This run uses the IHP SG13G2 PDK with a modified .lib file. The gates' delay, capacitance and power values were changed, so the results differ from those of the original IHP SG13G2. The other PDK files (.lef, .gds, wire RC) are unchanged.

File: src/rtl/uart_rx.sv
// ============================================================================
// Module   : uart_rx
// Brief    : Oversampling 8N1 UART receiver with held output byte, framing and
//            overrun flags. Define UART_RX_PARITY_EN to add an even-parity bit.
// Revision : 1.0  initial release
// ============================================================================
`default_nettype none

module uart_rx #(
  parameter int CLKS_PER_BIT = 16
) (
  input  logic       clk,
  input  logic       rst,
  input  logic       enable,
  input  logic       rx,
  input  logic       rd_en,
  output logic [7:0] rx_data,
  output logic       rx_valid,
  output logic       frame_err,
  output logic       parity_err,
  output logic       overrun
);

  localparam int                 c_CNT_W   = $clog2(CLKS_PER_BIT);
  localparam logic [c_CNT_W-1:0] c_HALF_M1 = c_CNT_W'(CLKS_PER_BIT / 2 - 1);
  localparam logic [c_CNT_W-1:0] c_FULL_M1 = c_CNT_W'(CLKS_PER_BIT - 1);

  localparam logic [2:0] c_IDLE   = 3'd0;
  localparam logic [2:0] c_START  = 3'd1;
  localparam logic [2:0] c_DATA   = 3'd2;
  localparam logic [2:0] c_STOP   = 3'd3;
`ifdef UART_RX_PARITY_EN
  localparam logic [2:0] c_PARITY = 3'd4;
`endif

  logic [1:0]         sync_q,  sync_d;
  logic [2:0]         state_q, state_d;
  logic [c_CNT_W-1:0] cnt_q,   cnt_d;
  logic [2:0]         bit_q,   bit_d;
  logic [7:0]         shift_q, shift_d;
  logic               hold_q,  hold_d;
  logic [7:0]         data_q,  data_d;
  logic               valid_q, valid_d;
  logic               fe_q,    fe_d;
  logic               ovr_q,   ovr_d;
`ifdef UART_RX_PARITY_EN
  logic               par_q,   par_d;
  logic               pe_q,    pe_d;
`endif

  logic w_rx_s;
  logic w_tick;
  logic w_stop;
  logic w_good;

  assign sync_d = {sync_q[0], rx};
  assign w_rx_s = sync_q[1];

  // Start bit is sampled half a bit in; every later bit a full bit after that.
  assign w_tick = (state_q == c_START) ? (cnt_q == c_HALF_M1)
                : (state_q != c_IDLE) && (cnt_q == c_FULL_M1);
  assign w_stop = enable && (state_q == c_STOP) && w_tick;
`ifdef UART_RX_PARITY_EN
  assign w_good = w_stop && w_rx_s && !par_q;
`else
  assign w_good = w_stop && w_rx_s;
`endif

  always_ff @(posedge clk or posedge rst) begin
    if (rst) begin
      sync_q  <= 2'b11;
      state_q <= c_IDLE;
      cnt_q   <= '0;
      bit_q   <= 3'd0;
      shift_q <= 8'h00;
      hold_q  <= 1'b0;
      data_q  <= 8'h00;
      valid_q <= 1'b0;
      fe_q    <= 1'b0;
      ovr_q   <= 1'b0;
`ifdef UART_RX_PARITY_EN
      par_q   <= 1'b0;
      pe_q    <= 1'b0;
`endif
    end else begin
      sync_q  <= sync_d;
      state_q <= state_d;
      cnt_q   <= cnt_d;
      bit_q   <= bit_d;
      shift_q <= shift_d;
      hold_q  <= hold_d;
      data_q  <= data_d;
      valid_q <= valid_d;
      fe_q    <= fe_d;
      ovr_q   <= ovr_d;
`ifdef UART_RX_PARITY_EN
      par_q   <= par_d;
      pe_q    <= pe_d;
`endif
    end
  end

  always_comb begin
    state_d = state_q;
    if (!enable) begin
      state_d = c_IDLE;
    end else begin
      case (state_q)
        c_IDLE:   if (!w_rx_s && !hold_q) state_d = c_START;
        c_START:  if (w_tick) state_d = w_rx_s ? c_IDLE : c_DATA;
`ifdef UART_RX_PARITY_EN
        c_DATA:   if (w_tick && bit_q == 3'd7) state_d = c_PARITY;
        c_PARITY: if (w_tick) state_d = c_STOP;
`else
        c_DATA:   if (w_tick && bit_q == 3'd7) state_d = c_STOP;
`endif
        c_STOP:   if (w_tick) state_d = c_IDLE;
        default:  state_d = c_IDLE;
      endcase
    end
  end

  always_comb begin
    cnt_d   = cnt_q;
    bit_d   = bit_q;
    shift_d = shift_q;
    hold_d  = hold_q;
    data_d  = data_q;
    valid_d = valid_q;
    ovr_d   = ovr_q;
    fe_d    = w_stop && !w_rx_s;
`ifdef UART_RX_PARITY_EN
    par_d   = par_q;
    pe_d    = w_stop && par_q;
`endif

    if (!enable || state_q == c_IDLE) begin
      cnt_d = '0;
      bit_d = 3'd0;
`ifdef UART_RX_PARITY_EN
      par_d = 1'b0;
`endif
    end else if (w_tick) begin
      cnt_d = '0;
      if (state_q == c_DATA) begin
        bit_d   = bit_q + 3'd1;
        shift_d = {w_rx_s, shift_q[7:1]};
      end
`ifdef UART_RX_PARITY_EN
      if (state_q == c_DATA || state_q == c_PARITY) par_d = par_q ^ w_rx_s;
`endif
    end else begin
      cnt_d = cnt_q + c_CNT_W'(1);
    end

    // A low stop bit may be a break; wait for the line to recover first.
    if (w_rx_s) hold_d = 1'b0;
    if (w_stop && !w_rx_s) hold_d = 1'b1;

    if (rd_en && valid_q) begin
      valid_d = 1'b0;
      ovr_d   = 1'b0;
    end
    if (w_good) begin
      if (!valid_q || rd_en) begin
        data_d  = shift_q;
        valid_d = 1'b1;
      end else begin
        ovr_d = 1'b1;
      end
    end
  end

  assign rx_data   = data_q;
  assign rx_valid  = valid_q;
  assign frame_err = fe_q;
  assign overrun   = ovr_q;
`ifdef UART_RX_PARITY_EN
  assign parity_err = pe_q;
`else
  assign parity_err = 1'b0;
`endif

endmodule

`default_nettype wire

File: config.mk
export PLATFORM = ihp-sg13g2
export DESIGN_NAME = uart_rx
export DESIGN_NICKNAME = d
export VERILOG_FILES = /design/src/rtl/uart_rx.sv
export SDC_FILE = /design/constraint.sdc
export NUM_CORES = 1
export LEC_CHECK = 0
export BUFFER_PORTS_ARGS = -buffer_cell sg13g2_buf_2
export CORE_MARGIN = 30
export CORE_UTILIZATION = 60
export CTS_CLUSTER_SIZE = 4
export DETAILED_ROUTE_END_ITERATION = 6
export LIB_FILES = /design/modified/sg13g2_stdcell_typ_1p20V_25C.lib
export PLACE_DENSITY = 0.9
export SLEW_MARGIN = 20
export SYNTH_ARGS = -nofsm -noshare
export SYNTH_HDL_FRONTEND = slang
export SYNTH_SLANG_ARGS = --single-unit
export TNS_END_PERCENT = 5
File: constraint.sdc
create_clock -name clk -period 2.1 [get_ports clk]
set_input_delay 0.105 -clock clk [delete_from_list [all_inputs] [get_ports clk]]
set_output_delay 0.105 -clock clk [all_outputs]
set_load 0.005 [all_outputs]
File: ihp-sg13g2_excerpts/config.mk
# From ihp-sg13g2/config.mk (excerpt)
# The design's config.mk overrides what is set with ?=.
export DONT_USE_CELLS += \
sg13g2_lgcp_1 \
sg13g2_sighold \
sg13g2_slgcp_1 \
sg13g2_dfrbp_2
export IO_PLACER_V ?= Metal2
export IO_PLACER_H ?= Metal3
export CORE_MARGIN ?= 17.5
export PLACE_DENSITY ?= 0.65
export MIN_ROUTING_LAYER    ?= Metal2
export MAX_ROUTING_LAYER    ?= Metal5
File: ihp-sg13g2_excerpts/tech.lef
# From ihp-sg13g2/lef/sg13g2_tech.lef (excerpt)
LAYER Metal2
  TYPE ROUTING ;
  DIRECTION VERTICAL ;
  PITCH 0.48 ;
  WIDTH 0.20 ;
END Metal2
LAYER Metal3
  TYPE ROUTING ;
  DIRECTION HORIZONTAL ;
  PITCH 0.42 ;
  WIDTH 0.20 ;
END Metal3
LAYER Metal4
  TYPE ROUTING ;
  DIRECTION VERTICAL ;
  PITCH 0.48 ;
  WIDTH 0.20 ;
END Metal4
LAYER Metal5
  TYPE ROUTING ;
  DIRECTION HORIZONTAL ;
  PITCH 0.42 ;
  WIDTH 0.20 ;
END Metal5
# From ihp-sg13g2/lef/sg13g2_stdcell.lef (excerpt)
SITE CoreSite
  CLASS CORE ;
  SIZE 0.48 BY 3.78 ;
END CoreSite
File: ihp-sg13g2_excerpts/setRC.tcl
# From ihp-sg13g2/setRC.tcl (excerpt)
# kohm/um and pF/um, for estimates until the routed wires are extracted.
set_layer_rc -layer Metal2 -resistance 2.53519E-03 -capacitance 1.69121E-04
set_layer_rc -layer Metal3 -resistance 1.54329E-03 -capacitance 1.82832E-04
set_layer_rc -layer Metal4 -resistance 6.31424E-04 -capacitance 1.66454E-04
set_layer_rc -layer Metal5 -resistance 6.84051E-04 -capacitance 8.57431E-05
set_wire_rc -signal -resistance 2.07259E-03 -capacitance 1.73072E-04
set_wire_rc -clock -resistance 2.48603E-03 -capacitance 1.44812E-04
File: ihp-sg13g2_excerpts/modified/cells.lib
/* Modified .lib (not the original IHP SG13G2 values) */
/* Excerpt of the modified library that the flow read. It holds, for a selection of cell families,
   the type with the most instances after synthesis of the first run. Some cells of the worst setup
   path after synthesis of the first run are included. Delay tables are given for some arcs of that
   path, cut to the rows and columns near its slews and loads. Where several tables fit an arc's
   edges, the slowest sets its delay; tables that set no delay on this path are left out. The other
   tables are samples, cut to their first index points. Other cells, attributes and tables are
   omitted. */
/* /design/modified/sg13g2_stdcell_typ_1p20V_25C.lib (modified) */
library (sg13g2_stdcell_typ_1p20V_25C) {
  delay_model : table_lookup;
  capacitive_load_unit (1,pf);
  leakage_power_unit : "1pW";
  time_unit : "1ns";
  voltage_unit : "1V";
  input_threshold_pct_fall : 50;
  input_threshold_pct_rise : 50;
  nom_voltage : 1.2;
  output_threshold_pct_fall : 50;
  output_threshold_pct_rise : 50;
  slew_lower_threshold_pct_fall : 20;
  slew_lower_threshold_pct_rise : 20;
  slew_upper_threshold_pct_fall : 80;
  slew_upper_threshold_pct_rise : 80;
  power_lut_template (POWER_7x7ds1) {
    variable_1 : input_transition_time;
    variable_2 : total_output_net_capacitance;
  }
  lu_table_template (TIMING_DELAY_7x7ds1) {
    variable_1 : input_net_transition;
    variable_2 : total_output_net_capacitance;
  }
  power_lut_template (passive_POWER_7x1ds1) {
    variable_1 : input_transition_time;
  }
  cell (sg13g2_a221oi_1) {
    area : 14.5152;
    cell_leakage_power : 213.106;
    pin (Y) {
      direction : "output";
      function : "!((A1*A2)+(B1*B2)+C1)";
      timing () {
        related_pin : "A1";
        timing_sense : negative_unate;
        timing_type : combinational;
        cell_rise (TIMING_DELAY_7x7ds1) {
          index_1 ("0.0186, 0.0966");
          index_2 ("0.001, 0.0234");
          values ( \
            "0.179407, 0.516348", \
            "0.22703, 0.567504" \
          );
        }
      }
    }
    pin (A1) {
      direction : "input";
      capacitance : 0.00278856;
    }
    pin (A2) {
      direction : "input";
      capacitance : 0.00282232;
    }
    pin (B1) {
      direction : "input";
      capacitance : 0.00274906;
    }
    pin (B2) {
      direction : "input";
      capacitance : 0.00283935;
    }
    pin (C1) {
      direction : "input";
      capacitance : 0.00268455;
    }
  }
  cell (sg13g2_and2_1) {
    area : 9.072;
    cell_leakage_power : 176.141;
    pin (X) {
      direction : "output";
      function : "(A*B)";
      timing () {
        related_pin : "A";
        timing_sense : positive_unate;
        timing_type : combinational;
        cell_rise (TIMING_DELAY_7x7ds1) {
          index_1 ("0.0186, 0.0966, 0.174");
          index_2 ("0.001, 0.0234");
          values ( \
            "0.0662975, 0.135082", \
            "0.0984872, 0.168245", \
            "0.119611, 0.190195" \
          );
        }
      }
    }
    pin (A) {
      direction : "input";
      capacitance : 0.00239001;
    }
    pin (B) {
      direction : "input";
      capacitance : 0.00238395;
    }
  }
  cell (sg13g2_buf_1) {
    area : 7.2576;
    cell_leakage_power : 135.69;
    pin (X) {
      direction : "output";
      function : "A";
    }
    pin (A) {
      direction : "input";
      capacitance : 0.00258026;
    }
  }
  cell (sg13g2_buf_8) {
    area : 23.5872;
    pin (X) {
      direction : "output";
      function : "A";
      timing () {
        related_pin : "A";
        timing_sense : positive_unate;
        timing_type : combinational;
        cell_rise (TIMING_DELAY_7x7ds1) {
          index_1 ("0.0186, 0.0966");
          index_2 ("0.001, 0.1872, 0.312");
          values ( \
            "0.0709554, 0.163463, 0.219174", \
            "0.118972, 0.212973, 0.268495" \
          );
        }
      }
    }
    pin (A) {
      direction : "input";
      capacitance : 0.00976499;
    }
  }
  cell (sg13g2_dfrbpq_1) {
    area : 48.9888;
    cell_leakage_power : 500.306;
    pin (Q) {
      direction : "output";
      function : "IQ";
      timing () {
        related_pin : "CLK";
        timing_sense : non_unate;
        timing_type : rising_edge;
        cell_rise (TIMING_DELAY_7x7ds1) {
          index_1 ("0.0186, 0.0966, 0.174");
          index_2 ("0.001, 0.0234");
          values ( \
            "0.212584, 0.301316", \
            "0.263681, 0.353195", \
            "0.298591, 0.38794" \
          );
        }
      }
    }
    pin (CLK) {
      direction : "input";
      capacitance : 0.0034344;
      internal_power () {
        rise_power (passive_POWER_7x1ds1) {
          index_1 ("0.0186, 0.0966");
          values ( \
            "0.00905838, 0.00874161" \
          );
        }
      }
    }
    pin (D) {
      direction : "input";
      capacitance : 0.00176033;
    }
    pin (RESET_B) {
      direction : "input";
      capacitance : 0.00630746;
    }
    ff (IQ,IQN) {
      clear : "RESET_B'";
      clocked_on : "CLK";
      next_state : "D";
    }
  }
  cell (sg13g2_inv_1) {
    area : 5.4432;
    cell_leakage_power : 68.6735;
    pin (Y) {
      direction : "output";
      function : "!(A)";
      timing () {
        related_pin : "A";
        timing_sense : negative_unate;
        timing_type : combinational;
        cell_rise (TIMING_DELAY_7x7ds1) {
          index_1 ("0.0186, 0.0966, 0.174");
          index_2 ("0.001, 0.0234, 0.039");
          values ( \
            "0.0240607, 0.0993294, 0.14992", \
            "0.0466051, 0.149033, 0.20164", \
            "0.0578674, 0.188405, 0.247147" \
          );
        }
      }
    }
    pin (A) {
      direction : "input";
      capacitance : 0.0031542;
    }
  }
  cell (sg13g2_mux2_1) {
    area : 18.144;
    cell_leakage_power : 275.9;
    pin (X) {
      direction : "output";
      function : "(!S*A0)+(S*A1)";
      timing () {
        related_pin : "S";
        timing_sense : negative_unate;
        timing_type : combinational;
        when : "(A0 * !A1)";
        cell_fall (TIMING_DELAY_7x7ds1) {
          index_1 ("0.0186, 0.0966, 0.174");
          index_2 ("0.001, 0.0234");
          values ( \
            "0.152468, 0.225152", \
            "0.189191, 0.261797", \
            "0.212593, 0.285068" \
          );
        }
      }
      internal_power () {
        related_pin : "S";
        rise_power (POWER_7x7ds1) {
          index_1 ("0.0186, 0.0966");
          index_2 ("0.001, 0.0234");
          values ( \
            "0.0117998, 0.0122946", \
            "0.0116811, 0.0121507" \
          );
        }
      }
    }
    pin (A0) {
      direction : "input";
      capacitance : 0.00291958;
    }
    pin (A1) {
      direction : "input";
      capacitance : 0.00302884;
    }
    pin (S) {
      direction : "input";
      capacitance : 0.00530283;
    }
  }
  cell (sg13g2_nand2_1) {
    area : 7.2576;
    cell_leakage_power : 60.1217;
    pin (Y) {
      direction : "output";
      function : "!(A*B)";
    }
    pin (A) {
      direction : "input";
      capacitance : 0.00363627;
    }
    pin (B) {
      direction : "input";
      capacitance : 0.00375243;
    }
  }
  cell (sg13g2_nand4_1) {
    area : 10.8864;
    pin (Y) {
      direction : "output";
      function : "!(A*B*C*D)";
      timing () {
        related_pin : "D";
        timing_sense : negative_unate;
        timing_type : combinational;
        cell_fall (TIMING_DELAY_7x7ds1) {
          index_1 ("0.0966, 0.174, 0.3294");
          index_2 ("0.001, 0.0234, 0.039");
          values ( \
            "0.157751, 0.420478, 0.598698", \
            "0.183425, 0.454482, 0.633482", \
            "0.22111, 0.513322, 0.696822" \
          );
        }
      }
    }
    pin (A) {
      direction : "input";
      capacitance : 0.0036175;
    }
    pin (B) {
      direction : "input";
      capacitance : 0.00379303;
    }
    pin (C) {
      direction : "input";
      capacitance : 0.00381663;
    }
    pin (D) {
      direction : "input";
      capacitance : 0.00377917;
    }
  }
  cell (sg13g2_nor2_1) {
    area : 7.2576;
    cell_leakage_power : 111.117;
    pin (Y) {
      direction : "output";
      function : "!(A+B)";
      internal_power () {
        related_pin : "B";
        rise_power (POWER_7x7ds1) {
          index_1 ("0.0186, 0.0966");
          index_2 ("0.001, 0.0234, 0.039");
          values ( \
            "0.00169615, 0.0020134, 0.00201531", \
            "0.00163281, 0.00182107, 0.00184804" \
          );
        }
      }
    }
    pin (A) {
      direction : "input";
      capacitance : 0.00325353;
    }
    pin (B) {
      direction : "input";
      capacitance : 0.00312339;
    }
  }
  cell (sg13g2_nor2b_2) {
    area : 12.7008;
    pin (Y) {
      direction : "output";
      function : "!(A+!B_N)";
      timing () {
        related_pin : "B_N";
        timing_sense : positive_unate;
        timing_type : combinational;
        cell_rise (TIMING_DELAY_7x7ds1) {
          index_1 ("0.0966, 0.174, 0.3294");
          index_2 ("0.001, 0.0468, 0.078");
          values ( \
            "0.114252, 0.247084, 0.335366", \
            "0.138993, 0.272603, 0.36085", \
            "0.175318, 0.310494, 0.398779" \
          );
        }
      }
    }
    pin (A) {
      direction : "input";
      capacitance : 0.00606867;
    }
    pin (B_N) {
      direction : "input";
      capacitance : 0.0028681;
    }
  }
  cell (sg13g2_nor4_2) {
    area : 21.7728;
    pin (Y) {
      direction : "output";
      function : "!(A+B+C+D)";
      timing () {
        related_pin : "C";
        timing_sense : negative_unate;
        timing_type : combinational;
        cell_rise (TIMING_DELAY_7x7ds1) {
          index_1 ("0.0186, 0.0966, 0.174");
          index_2 ("0.001, 0.0468");
          values ( \
            "0.0896598, 0.359176", \
            "0.112862, 0.384776", \
            "0.128458, 0.408579" \
          );
        }
      }
    }
    pin (A) {
      direction : "input";
      capacitance : 0.006162;
    }
    pin (B) {
      direction : "input";
      capacitance : 0.00611736;
    }
    pin (C) {
      direction : "input";
      capacitance : 0.0060691;
    }
    pin (D) {
      direction : "input";
      capacitance : 0.00592135;
    }
  }
  cell (sg13g2_o21ai_1) {
    area : 9.072;
    cell_leakage_power : 159.566;
    pin (Y) {
      direction : "output";
      function : "!((A1+A2)*B1)";
      timing () {
        related_pin : "A1";
        timing_sense : negative_unate;
        timing_type : combinational;
        cell_rise (TIMING_DELAY_7x7ds1) {
          index_1 ("0.0186, 0.0966, 0.174");
          index_2 ("0.001, 0.0234");
          values ( \
            "0.0955833, 0.319787", \
            "0.136348, 0.366126", \
            "0.162854, 0.405784" \
          );
        }
      }
    }
    pin (A1) {
      direction : "input";
      capacitance : 0.00323669;
    }
    pin (A2) {
      direction : "input";
      capacitance : 0.00320698;
    }
    pin (B1) {
      direction : "input";
      capacitance : 0.00308124;
    }
  }
  cell (sg13g2_or2_1) {
    area : 9.072;
    cell_leakage_power : 102.257;
    pin (X) {
      direction : "output";
      function : "(A+B)";
      timing () {
        related_pin : "A";
        timing_sense : positive_unate;
        timing_type : combinational;
        cell_rise (TIMING_DELAY_7x7ds1) {
          index_1 ("0.0186, 0.0966, 0.174");
          index_2 ("0.001, 0.0234");
          values ( \
            "0.076095, 0.16516", \
            "0.126266, 0.216038", \
            "0.158621, 0.249566" \
          );
        }
      }
    }
    pin (A) {
      direction : "input";
      capacitance : 0.00271563;
    }
    pin (B) {
      direction : "input";
      capacitance : 0.00252683;
    }
  }
  cell (sg13g2_tielo) {
    area : 7.2576;
    cell_leakage_power : 80.4087;
    pin (L_LO) {
      direction : "output";
      function : "0";
    }
  }
  cell (sg13g2_xnor2_1) {
    area : 14.5152;
    cell_leakage_power : 297.994;
    pin (Y) {
      direction : "output";
      function : "!(A^B)";
      timing () {
        related_pin : "A";
        timing_sense : non_unate;
        timing_type : combinational;
        cell_rise (TIMING_DELAY_7x7ds1) {
          index_1 ("0.0186, 0.0966, 0.174");
          index_2 ("0.001, 0.0234");
          values ( \
            "0.0799623, 0.27403", \
            "0.120449, 0.321317", \
            "0.145599, 0.362159" \
          );
        }
      }
    }
    pin (A) {
      direction : "input";
      capacitance : 0.00550935;
    }
    pin (B) {
      direction : "input";
      capacitance : 0.00498654;
    }
  }
}
# results with the modified .lib
Use of the excerpt's cells after synthesis of the first run
Instances and area
  dfrbpq_1: number 31, total area 1518.7 sq um
  mux2_1: number 17, total area 308.4 sq um
  nor2_1: number 9, total area 65.3 sq um
  inv_1: number 7, total area 38.1 sq um
  nand2_1: number 5, total area 36.3 sq um
  a221oi_1: number 4, total area 58.1 sq um
  and2_1: number 4, total area 36.3 sq um
  buf_1: number 3, total area 21.8 sq um
  xnor2_1: number 2, total area 29.0 sq um
  nand4_1: number 2, total area 21.8 sq um
  or2_1: number 2, total area 18.1 sq um
  buf_8: number 1, total area 23.6 sq um
  nor4_2: number 1, total area 21.8 sq um
  nor2b_2: number 1, total area 12.7 sq um
  o21ai_1: number 1, total area 9.1 sq um
  tielo: number 1, total area 7.3 sq um
  other types (11): number 19, total area 206.8 sq um
  all cells: number 110, total area 2433.1 sq um

Worst setup path after synthesis of the first run, arc by arc
OpenSTA, ideal clock, no wires.
Start of the path
  path type: register to register
  clock arrival at the launching flip-flop: 0.0000 ns
Arc by arc
  dfrbpq_1: arc CLK->Q, edges rise->rise, input slew 0.0000 ns, fanout 5, load capacitance 0.0209 pF, arc delay 0.2791 ns, output arrival 0.2791 ns
  nand4_1: arc D->Y, edges rise->fall, input slew 0.1273 ns, fanout 1, load capacitance 0.0040 pF, arc delay 0.2040 ns, output arrival 0.4832 ns
  buf_4: arc A->X, edges fall->fall, input slew 0.1393 ns, fanout 8, load capacitance 0.0306 pF, arc delay 0.1710 ns, output arrival 0.6542 ns
  nor4_2: arc C->Y, edges fall->rise, input slew 0.0532 ns, fanout 3, load capacitance 0.0084 pF, arc delay 0.1437 ns, output arrival 0.7979 ns
  nor2b_2: arc B_N->Y, edges rise->rise, input slew 0.1340 ns, fanout 1, load capacitance 0.0099 pF, arc delay 0.1522 ns, output arrival 0.9501 ns
  buf_8: arc A->X, edges rise->rise, input slew 0.0609 ns, fanout 8, load capacitance 0.0428 pF, arc delay 0.1179 ns, output arrival 1.0680 ns
  mux2_1: arc S->X, edges rise->fall, input slew 0.0461 ns, fanout 1, load capacitance 0.0018 pF, arc delay 0.1679 ns, output arrival 1.2359 ns
At the end point
  data arrival time: 1.2359 ns
  required time: 1.9322 ns
  setup slack: 0.6962 ns

# results with the modified .lib
==> impl_results.md, run 1 <==
* Critical path's largest stage delay at between 300 and 400 ps
* Max_slew headroom at 0.8506
* Startpoint types: flop
* Status: finished clean
* Max Slew Vio Count at 0
* Nets at roughly 150
* GR peak layer: Metal2
* Pwr/cell area at 342.6 nW/um2
* Overflow after GRT at 0
* Cell variety after synth at 27
* Clock slew at reported path FFs at approximately 80 ps
* Final Cell Area at between 2000 and 3000 um2
* WL/cell at between 20 and 30 um
* Avg Cell Area, Syn at ~22 um2
* Synth cell count leaders: dfrbpq_1, mux2_1, nor2_1
* Crit end category: flop
* Post-synthesis sequential area ratio at 0.6242
* Crit-path cells: nand4_1, nor4_2, nor2b_2, mux2_1
* Tot Pwr at just over 900 uW
* TritonCTS sink count at 31
* Synthesized Nets at 115
* Pre-CTS WS at about 470 ps
* Placed instance count at around 130
* Via count at around 900
* Leak Pwr at about 0.11 uW
* # IOs at 17
* DRT iter0 DRCs at 73
* #FFs+latches synth at 31
* Final setup viols at 0
* Final Cycle Share at 0.7879
* Largest net degree at the start of global routing at 9
* Detailed Routing Iterations Pass 1 at 4
* Fill count at between 150 and 200
* Core area at around 3800 um2
* Max Cap Viol at 0
* Vias in the first global route at approximately 940
* Die area at between 15000 and 20000 um2
* Initial antenna violation count at 0
* Die height at approximately 120 um
* Total track usage at 0.03577
* TAP cells at 0
* PortBufs at 15
* Final hold viol count at 0
* Setup Skew at 15.00 ps
* RSZ-0062 raised after global routing: no
* Die X at 123.7 um
* Cells after synthesis at 110
* Critical path's slowest cell: nand4_1
* CP required at between 2000 and 2500 ps
* DP Area at 2560 um2
* Min-Delay Path Class: in -> async
* Post-synth top area share at 0.6242
* Area leader, netlist: dfrbpq_1
* Synth area leaders: dfrbpq_1, mux2_1, nor2_1
* CTS Buf Count at 9
* Tightest Pin Transition at approximately 370 ps
* ANT cells at 0
* Fmax at just over 0.6 GHz
* Final WS setup at 445.4 ps
* Minimum clock period at roughly 1700 ps
* Setup bufs post-CTS at 0
* Layout cell share with drive strength beyond 1 at 0.2000
* Detailed-route vias per instance at around 6.4
* Worst-case clock buffer depth at 2
* Clock latency on the worst-skew pair at between 300 and 400 ps
* Setup CP Type: reg -> reg
* Multi-input logic area at ~800 um2
* Remaining antenna violation count after routing at 0
* Most used DFF post-synth: dfrbpq_1
* Final Instance Count excl. Fillers at 140
* GRT Metal3 Usage at 0.05615
* Grt Metal2 use at 0.09088
* First-pass GRT wire length at 6069 um
* Reg area at 1519 um2
* Synth Cell Area at 2433 um2
* Critical Path AT at between 1500 and 2000 ps
* Total Negative Setup Slacks at 0 ps
* Post-Route WL at 3698 um
* Synth Warn # at 1
* Starting Density at 0.6349
* Clock tree root buffer cell: buf_2
* Count leader, synth: dfrbpq_1
* Max VDD drop at between 2 and 2.5 mV
* P&R area growth vs syn at 10.81%
* Metal4 GRT Util at 0
* Remaining routing DRC violations at 0
* Max-fanout violation count at 0
* RD Place Congestion at ~0.49
* H-tree level count at 3
* Clock tree from TritonCTS: done
* CP max FO at 8
* Row cnt at 16
* Hpwl dp at about 2800 um
==> layout make-up <==
class | count | share of cell area
Clock inverter | 1 | 0.002019
Inverter | 7 | 0.01413
Clock buffer | 9 | 0.03028
Sequential cell | 31 | 0.5633
Multi-Input combinational cell | 66 | 0.3001
Tie cell | 1 | 0.002692
Timing Repair Buffer | 25 | 0.08748
==> cells by family after synthesis <==
group                  count (synthesis)  share of synthesized area
AO/OA/AOI/OAI                          9                    0.04251
XOR/XNOR                               4                    0.02386
buffers and inverters                 12                    0.04027
flip-flops                            31                     0.6242
multiplexers                          17                     0.1268
other                                  1                   0.002983
AND/OR/NAND/NOR                       36                     0.1394
==> placed cells by master (no fill, tap or decap), drive strengths merged <==
master,netlist,final
a21oi,4,4
a221oi,4,4
and2,4,4
and4,1,1
buf,5,31
dfrbpq,31,31
dlygate4sd3,0,3
inv,7,8
mux2,17,17
nand2,6,6
nand2b,1,1
nand3,2,2
nand4,2,2
nor2,9,9
nor2b,2,2
nor3,4,4
nor4,3,3
o21ai,1,1
or2,2,2
tielo,1,1
xnor2,2,2
xor2,2,2
==> per-layer routing <==
layer | part of all wire | routed length, um | vias to the layer above
Metal1 | - | - | 464
Metal2 | 0.53 | 1945 | 399
Metal3 | 0.44 | 1618 | 27
Metal4 | 0.037 | 135 | 0
Metal5 | 0 | 0 | -
==> worst paths after layout <==
check | from | end | slack, ps | cells after the start
setup / recovery | cnt_q[2]$_DFF_PP0_ | rx_data[4]$_DFFE_PP0P_ | 450 | 4
hold / removal | rst | bit_q[2]$_DFFE_PP0P_ | 270 | 2
setup reg to reg | cnt_q[2]$_DFF_PP0_ | rx_data[4]$_DFFE_PP0P_ | 450 | 4
hold reg to reg | sync_q[0]$_DFF_PP1_ | sync_q[1]$_DFF_PP1_ | 290 | 0
max in group asynchronous | rst | shift_q[6]$_DFFE_PP0P_ | 1390 | 3
min in group clk | sync_q[0]$_DFF_PP1_ | sync_q[1]$_DFF_PP1_ | 290 | 0
==> worst max-delay path: cells and delay by family, from the launching register on <==
family / cells / cell delay (ps)
DFF: 1 / 360
muxes: 1 / 230
and+or+nand+nor: 3 / 900
==> power by group <==
group / switching (uW) / internal [uW]
Clock: 141 / 103
Combinational: 16.2 / 9.95
Sequential: 3.14 / 650
==> sequential cells by signal, indices dropped and copies added, names as in the netlist <==
register / cells
cnt_q: 4
hold_q: 1
overrun: 1
rx_valid: 1
shift_q: 8
frame_err: 1
bit_q: 3
sync_q: 2
rx_data: 8
state_q: 2
==> per-stage QoR <==
stage,hold WS [ps],util
final,265.9,0.7036
after global routing,266.9,0.7036
after detailed placement,250.4,0.6681
after floorplan,173.0,-
after CTS,255.0,0.7036
after global placement,248.5,0.6681
==> what timing repair did <==
item / CTS / global route
hold buffers: 3 / 0
resized for setup: 0 / 0
endpoints found under the hold margin: 3 / 0
(Power assumes the default switching activity.)
==> run 2, diff against run 1 <==
- CORE_UTILIZATION: 60 -> 50
- PLACE_DENSITY: 0.9 -> 0.81
- clock period: 2.1 -> 1.5 ns (I/O delays scaled with it)
# results with the modified .lib
==> impl_results.md, run 2 (synthesis gave the netlist of run 1 again) <==
* Overflow after GRT at 0
* Leak Pwr at about 0.18 uW
* Startpoint types: flop
* Hpwl dp at ~3000 um
* Combinational Power Share at 0.032
* Initial antenna violation count at 0
* Int Pwr at between 1000 and 1500 uW
* Clock tree from TritonCTS: done
* RD Place Congestion at between 0.4 and 0.5
* Tightest Pin Transition at approximately 340 ps
* # IOs at 17
* Most frequent cells in the layout: dfrbpq_1, buf_2, mux2_1, buf_1, nor2_1
* Detailed-route vias per instance at between 6 and 7
* Final hold viol count at 0
* Final Instance Count excl. Fillers at approximately 150
* Max Slew Vio Count at 0
* Clk network pwr share at 0.267
* TAP cells at 0
* Top Family by Delay on Critical Path: buffers and inverters
* TritonCTS sink count at 31
* Reg area at 1520 um2
* Final Cell Area at 2803 um2
* Die X at ~130 um
* Via count at slightly above 900
* Critical path's slowest cell: dfrbpq_1
* NetSw at between 200 and 250 uW
* Largest net degree at the start of global routing at 9
* Setup Skew at ~19 ps
* Remaining routing DRC violations at 0
* Final WS setup at between 40 and 50 ps
* Fill count at roughly 240
* CP required at 1660 ps
* Total track usage at 0.03276
* DP Area at between 2000 and 3000 um2
* Core area at between 4000 and 5000 um2
* Pwr/cell area at about 460 nW/um2
* Layout cell share with drive strength beyond 1 at 0.2039
* DRT iter0 DRCs at between 60 and 70
* Setup CP Type: reg -> reg
* Clock slew at reported path FFs at about 70 ps
* Starting Density at 0.5174
* Row cnt at 18
* P&R area growth vs syn at 15.21%
* Final setup viols at 0
* Fmax at 0.6875 GHz
* Max_slew headroom at 0.8656
* CP max FO at 8
* Placed instance count at roughly 140
* Detailed Routing Iterations Pass 1 at 4
* Post-Route WL at 3952 um
* Multi-input logic area at 809.2 um2
* Die area at 16840 um2
* CTS Buf Count at 9
* CP bufs+invs at 3
* PortBufs at 15
* Worst-case clock buffer depth at 2
* Switch share at 0.1774
* Clock latency on the worst-skew pair at roughly 320 ps
* H-tree level count at 3
* ANT cells at 0
* Commonest non-fill, non-tap cell in the layout: dfrbpq_1
* Crit end category: flop
* WL/cell at roughly 26 um
* Die height at approximately 130 um
* Max VDD drop at around 4.3 mV
* Seq pwr share at 0.701
* Critical path's largest stage delay at 300 ps
* First-pass GRT wire length at 6184 um
* RSZ-0062 raised after global routing: yes
* Vias in the first global route at between 900 and 1000
* Pre-CTS WS at about 7.5 ps
* Remaining antenna violation count after routing at 0
* Final Cycle Share at 0.9697
* Min-Delay Path Class: in -> async
* Status: finished clean
* Minimum clock period at 1455 ps
* Max-fanout violation count at 0
* Critical Path AT at 1620 ps
* Clock tree root buffer cell: buf_2
* Crit-path cells: nand4_1, buf_2, buf_1, nor3_2, buf_8, mux2_1
* Nets at about 160
* Max Cap Viol at 0
[run 2: stage by stage]
stage	hold slack, ps	total power (uW)	utilization	setup TNS, ps
2_1_floorplan	143.0	951.5	-	0
3_3_place_gp	219.4	965.7	0.5567	0
3_5_place_dp	219.7	967.3	0.5567	0
4_1_cts	180.5	1307	0.5907	0
5_1_grt	173.4	1348	0.5961	-213.6
6_report	188.0	1302	0.5961	0
[run 2: worst paths after layout]
kind	from	end	slack, ps	cells after the start
worst max-delay path	cnt_q[0]$_DFF_PP0_	shift_q[1]$_DFFE_PP0P_	50	6
worst min-delay path	rst	rx_valid$_DFF_PP0_	190	2
worst max register to register	cnt_q[0]$_DFF_PP0_	shift_q[1]$_DFFE_PP0P_	50	6
worst min register to register	sync_q[0]$_DFF_PP1_	sync_q[1]$_DFF_PP1_	280	0
max in group asynchronous	rst	rx_data[6]$_DFFE_PP0P_	850	3
min in group clk	sync_q[0]$_DFF_PP1_	sync_q[1]$_DFF_PP1_	280	0
[run 2: routing by layer]
layer   routed length (um)  track usage  part of all wire  vias to the layer above
Metal5                   0            0                 0                        -
Metal4                  84            0             0.021                        0
Metal3                1610      0.05048              0.41                       21
Metal2                2258      0.08439              0.57                      423
Metal1                   -            -                 -                      483
[run 2: power groups by stage]
stage	sequential (uW)	clock, uW	combinational, uW
after floorplan	932	0	19.5
final	913	347	42.1
after detailed placement	932	0	35.8
after global routing	910	392	45.5
after global placement	931	0	34.2
after CTS	912	353	41.9
[run 2: repair_timing]
item / CTS / global route
gates resized for setup: 0 / 2
pin swaps: 1 / 4
setup endpoints to repair: 8 / 9
setup buffers: 1 / 3
hold buffers: 3 / 0
hold endpoints to repair: 3 / 0
[run 2: cell type report]
class                   instances  share of cell area
clock buffers                   9             0.02913
clock inverters                 1            0.001942
inverters                       7             0.01359
multi-input cells              66              0.2887
flip-flops and latches         31              0.5424
tie cells                       1            0.002589
repair buffers                 37              0.1217
==> run 3, diff against run 2 <==
- CORE_MARGIN: 30 -> unset
# results with the modified .lib
==> impl_results.md, run 3 (synthesis gave the netlist of run 1 again) <==
* Total track usage at 0.04964
* DRT iter0 DRCs at 41
* DP Area at between 2000 and 3000 um2
* Tightest Pin Transition at 314.7 ps
* Clock slew at reported path FFs at ~70 ps
* Switch share at 0.1713
* First-pass GRT wire length at just under 6000 um
* TritonCTS sink count at 31
* Core area at 4703 um2
* Starting Density at 0.5174
* Row cnt at 18
* Clk network pwr share at 0.262
* Crit path from: cnt_q[1]$_DFF_PP0_
* Fmax at a little under 0.7 GHz
* Final Cycle Share at 0.9905
* CP required at about 1700 ps
* Worst-case clock buffer depth at 2
* Largest net degree at the start of global routing at 9
* Number of cells on the critical path at 6
* Layout cell share with drive strength beyond 1 at 0.2267
* Top Family by Delay on Critical Path: buffers and inverters
* Detailed Routing Iterations Pass 1 at 4
* CTS Buf Count at 9
* Critical path's largest stage delay at around 290 ps
* Combinational Power Share at 0.031
* Remaining antenna violation count after routing at 0
* Hpwl dp at 2530 um
* Via count at approximately 870
* R2r startpoint: cnt_q[1]$_DFF_PP0_
* Critical Path AT at around 1700 ps
* Tot Pwr at ~1300 uW
* Max_slew headroom at 0.8745
* Clock tree from TritonCTS: done
* CP bufs+invs at 3
* Die area at between 10000 and 15000 um2
* WL Metal2 at slightly below 2000 um
* Most frequent cells in the layout: dfrbpq_1, buf_2, mux2_1
* # IOs at 17
* Setup Skew at between 4 and 5 ps
* Int Pwr at approximately 1100 uW
* Remaining routing DRC violations at 0
* Initial antenna violation count at 0
* Seq pwr share at 0.707
* Final setup viols at 0
* Post-Route WL at approximately 3300 um
* Crit-path cells: nand4_1, buf_2, buf_1, nor3_2, buf_8, mux2_1
* Clock latency on the worst-skew pair at approximately 320 ps
* Worst reg2reg path depth at 6
* Die X at about 100 um
* P&R area growth vs syn at 15.06%
* Nets at approximately 160
* CP max FO at 8
* Clock tree root buffer cell: buf_2
* Total Negative Setup Slacks at 0 ps
* Max Cap Viol at 0
* Minimum clock period at 1486 ps
* Max VDD drop at about 2.1 mV
* WL/cell at between 20 and 25 um
* Overflow after GRT at 0
* ANT cells at 0
* Max-fanout violation count at 0
* Final WS setup at ~14 ps
* Setup CP Type: reg -> reg
* NetSw at 221.6 uW
* Crit end category: flop
* Vias in the first global route at 918
* Die height at ~100 um
* Leak Pwr at approximately 0.18 uW
* Top sig layer: Metal4
* PortBufs at 15
* Min-Delay Path Class: in -> async
* Commonest non-fill, non-tap cell in the layout: dfrbpq_1
* Final Cell Area at between 2000 and 3000 um2
* RSZ-0062 raised after global routing: yes
* Detailed-route vias per instance at approximately 5.8
* RD Place Congestion at about 0.45
* TAP cells at 0
* Metal3 WL post-DR at 1352 um
* Startpoint types: flop
* Max Slew Vio Count at 0
* H-tree level count at 3
* Final hold viol count at 0
* Pre-CTS WS at -41.47 ps
* Status: finished clean
* DR WL Metal4 at roughly 55 um
* Critical path's slowest cell: nand4_1
* Pwr/cell area at 462.0 nW/um2
[run 3: cell count changes in the layout (fill, tap and decap cells not counted), sizes merged]
cell / change
buf: -2
[run 3: cell type report]
class | instances | area (um2)
clock inverter | 1 | 5.443
fill | 232 | 1903
timing repair buffer | 35 | 337.5
sequential | 31 | 1520
inverter | 7 | 38.10
multi-input combinational | 66 | 809.2
clock buffer | 9 | 81.65
tie | 1 | 7.258
[run 3: metal layers]
metal,GRT usage,vias up
Metal2,0.1391,371
Metal3,0.06880,15
Metal5,0,-
Metal4,0,0
Metal1,-,481
[run 3: worst paths after layout]
check	to	slack [ps]
hold / removal	sync_q[1]$_DFF_PP1_	150
setup / recovery	shift_q[5]$_DFFE_PP0P_	10
min in group clk	sync_q[1]$_DFF_PP1_	280
hold reg to reg	sync_q[1]$_DFF_PP1_	280
max in group asynchronous	rx_data[5]$_DFFE_PP0P_	880
setup reg to reg	shift_q[5]$_DFFE_PP0P_	10
[run 3: metrics by stage]
| step | hold WS [ps] | instances | util |
|---|---|---|---|
| final | 150.4 | 150 | 0.5953 |
| after global routing | 145.6 | 150 | 0.5953 |
| after detailed placement | 220.5 | 132 | 0.5544 |
| after global placement | 221.0 | 132 | 0.5544 |
| after CTS | 153.6 | 146 | 0.5883 |
| after floorplan | 143.0 | 110 | - |
[run 3: timing repair]
action                                  4_1_cts  5_1_grt
setup buffers                                 1        4
endpoints found under the hold margin         3        0
pin swaps                                     1        5
gates resized for setup                       0        2
endpoints found under the setup margin        8       10
hold buffers                                  3        0
[run 3: worst reg2reg max path: cells and delay by family (launching register included)]
family	cells	stage delay, ps
mux	1	180
simple gates	2	390
flops	1	280
buf+inv	3	490
[run 3: power groups by stage]
stage	Clock, uW	Combinational (uW)	Sequential (uW)
floorplan	0	19.5	932
global placement	0	32.9	932
CTS	349	39.7	914
finish	339	39.6	914
global route	392	43.6	911
detailed placement	0	34.1	933
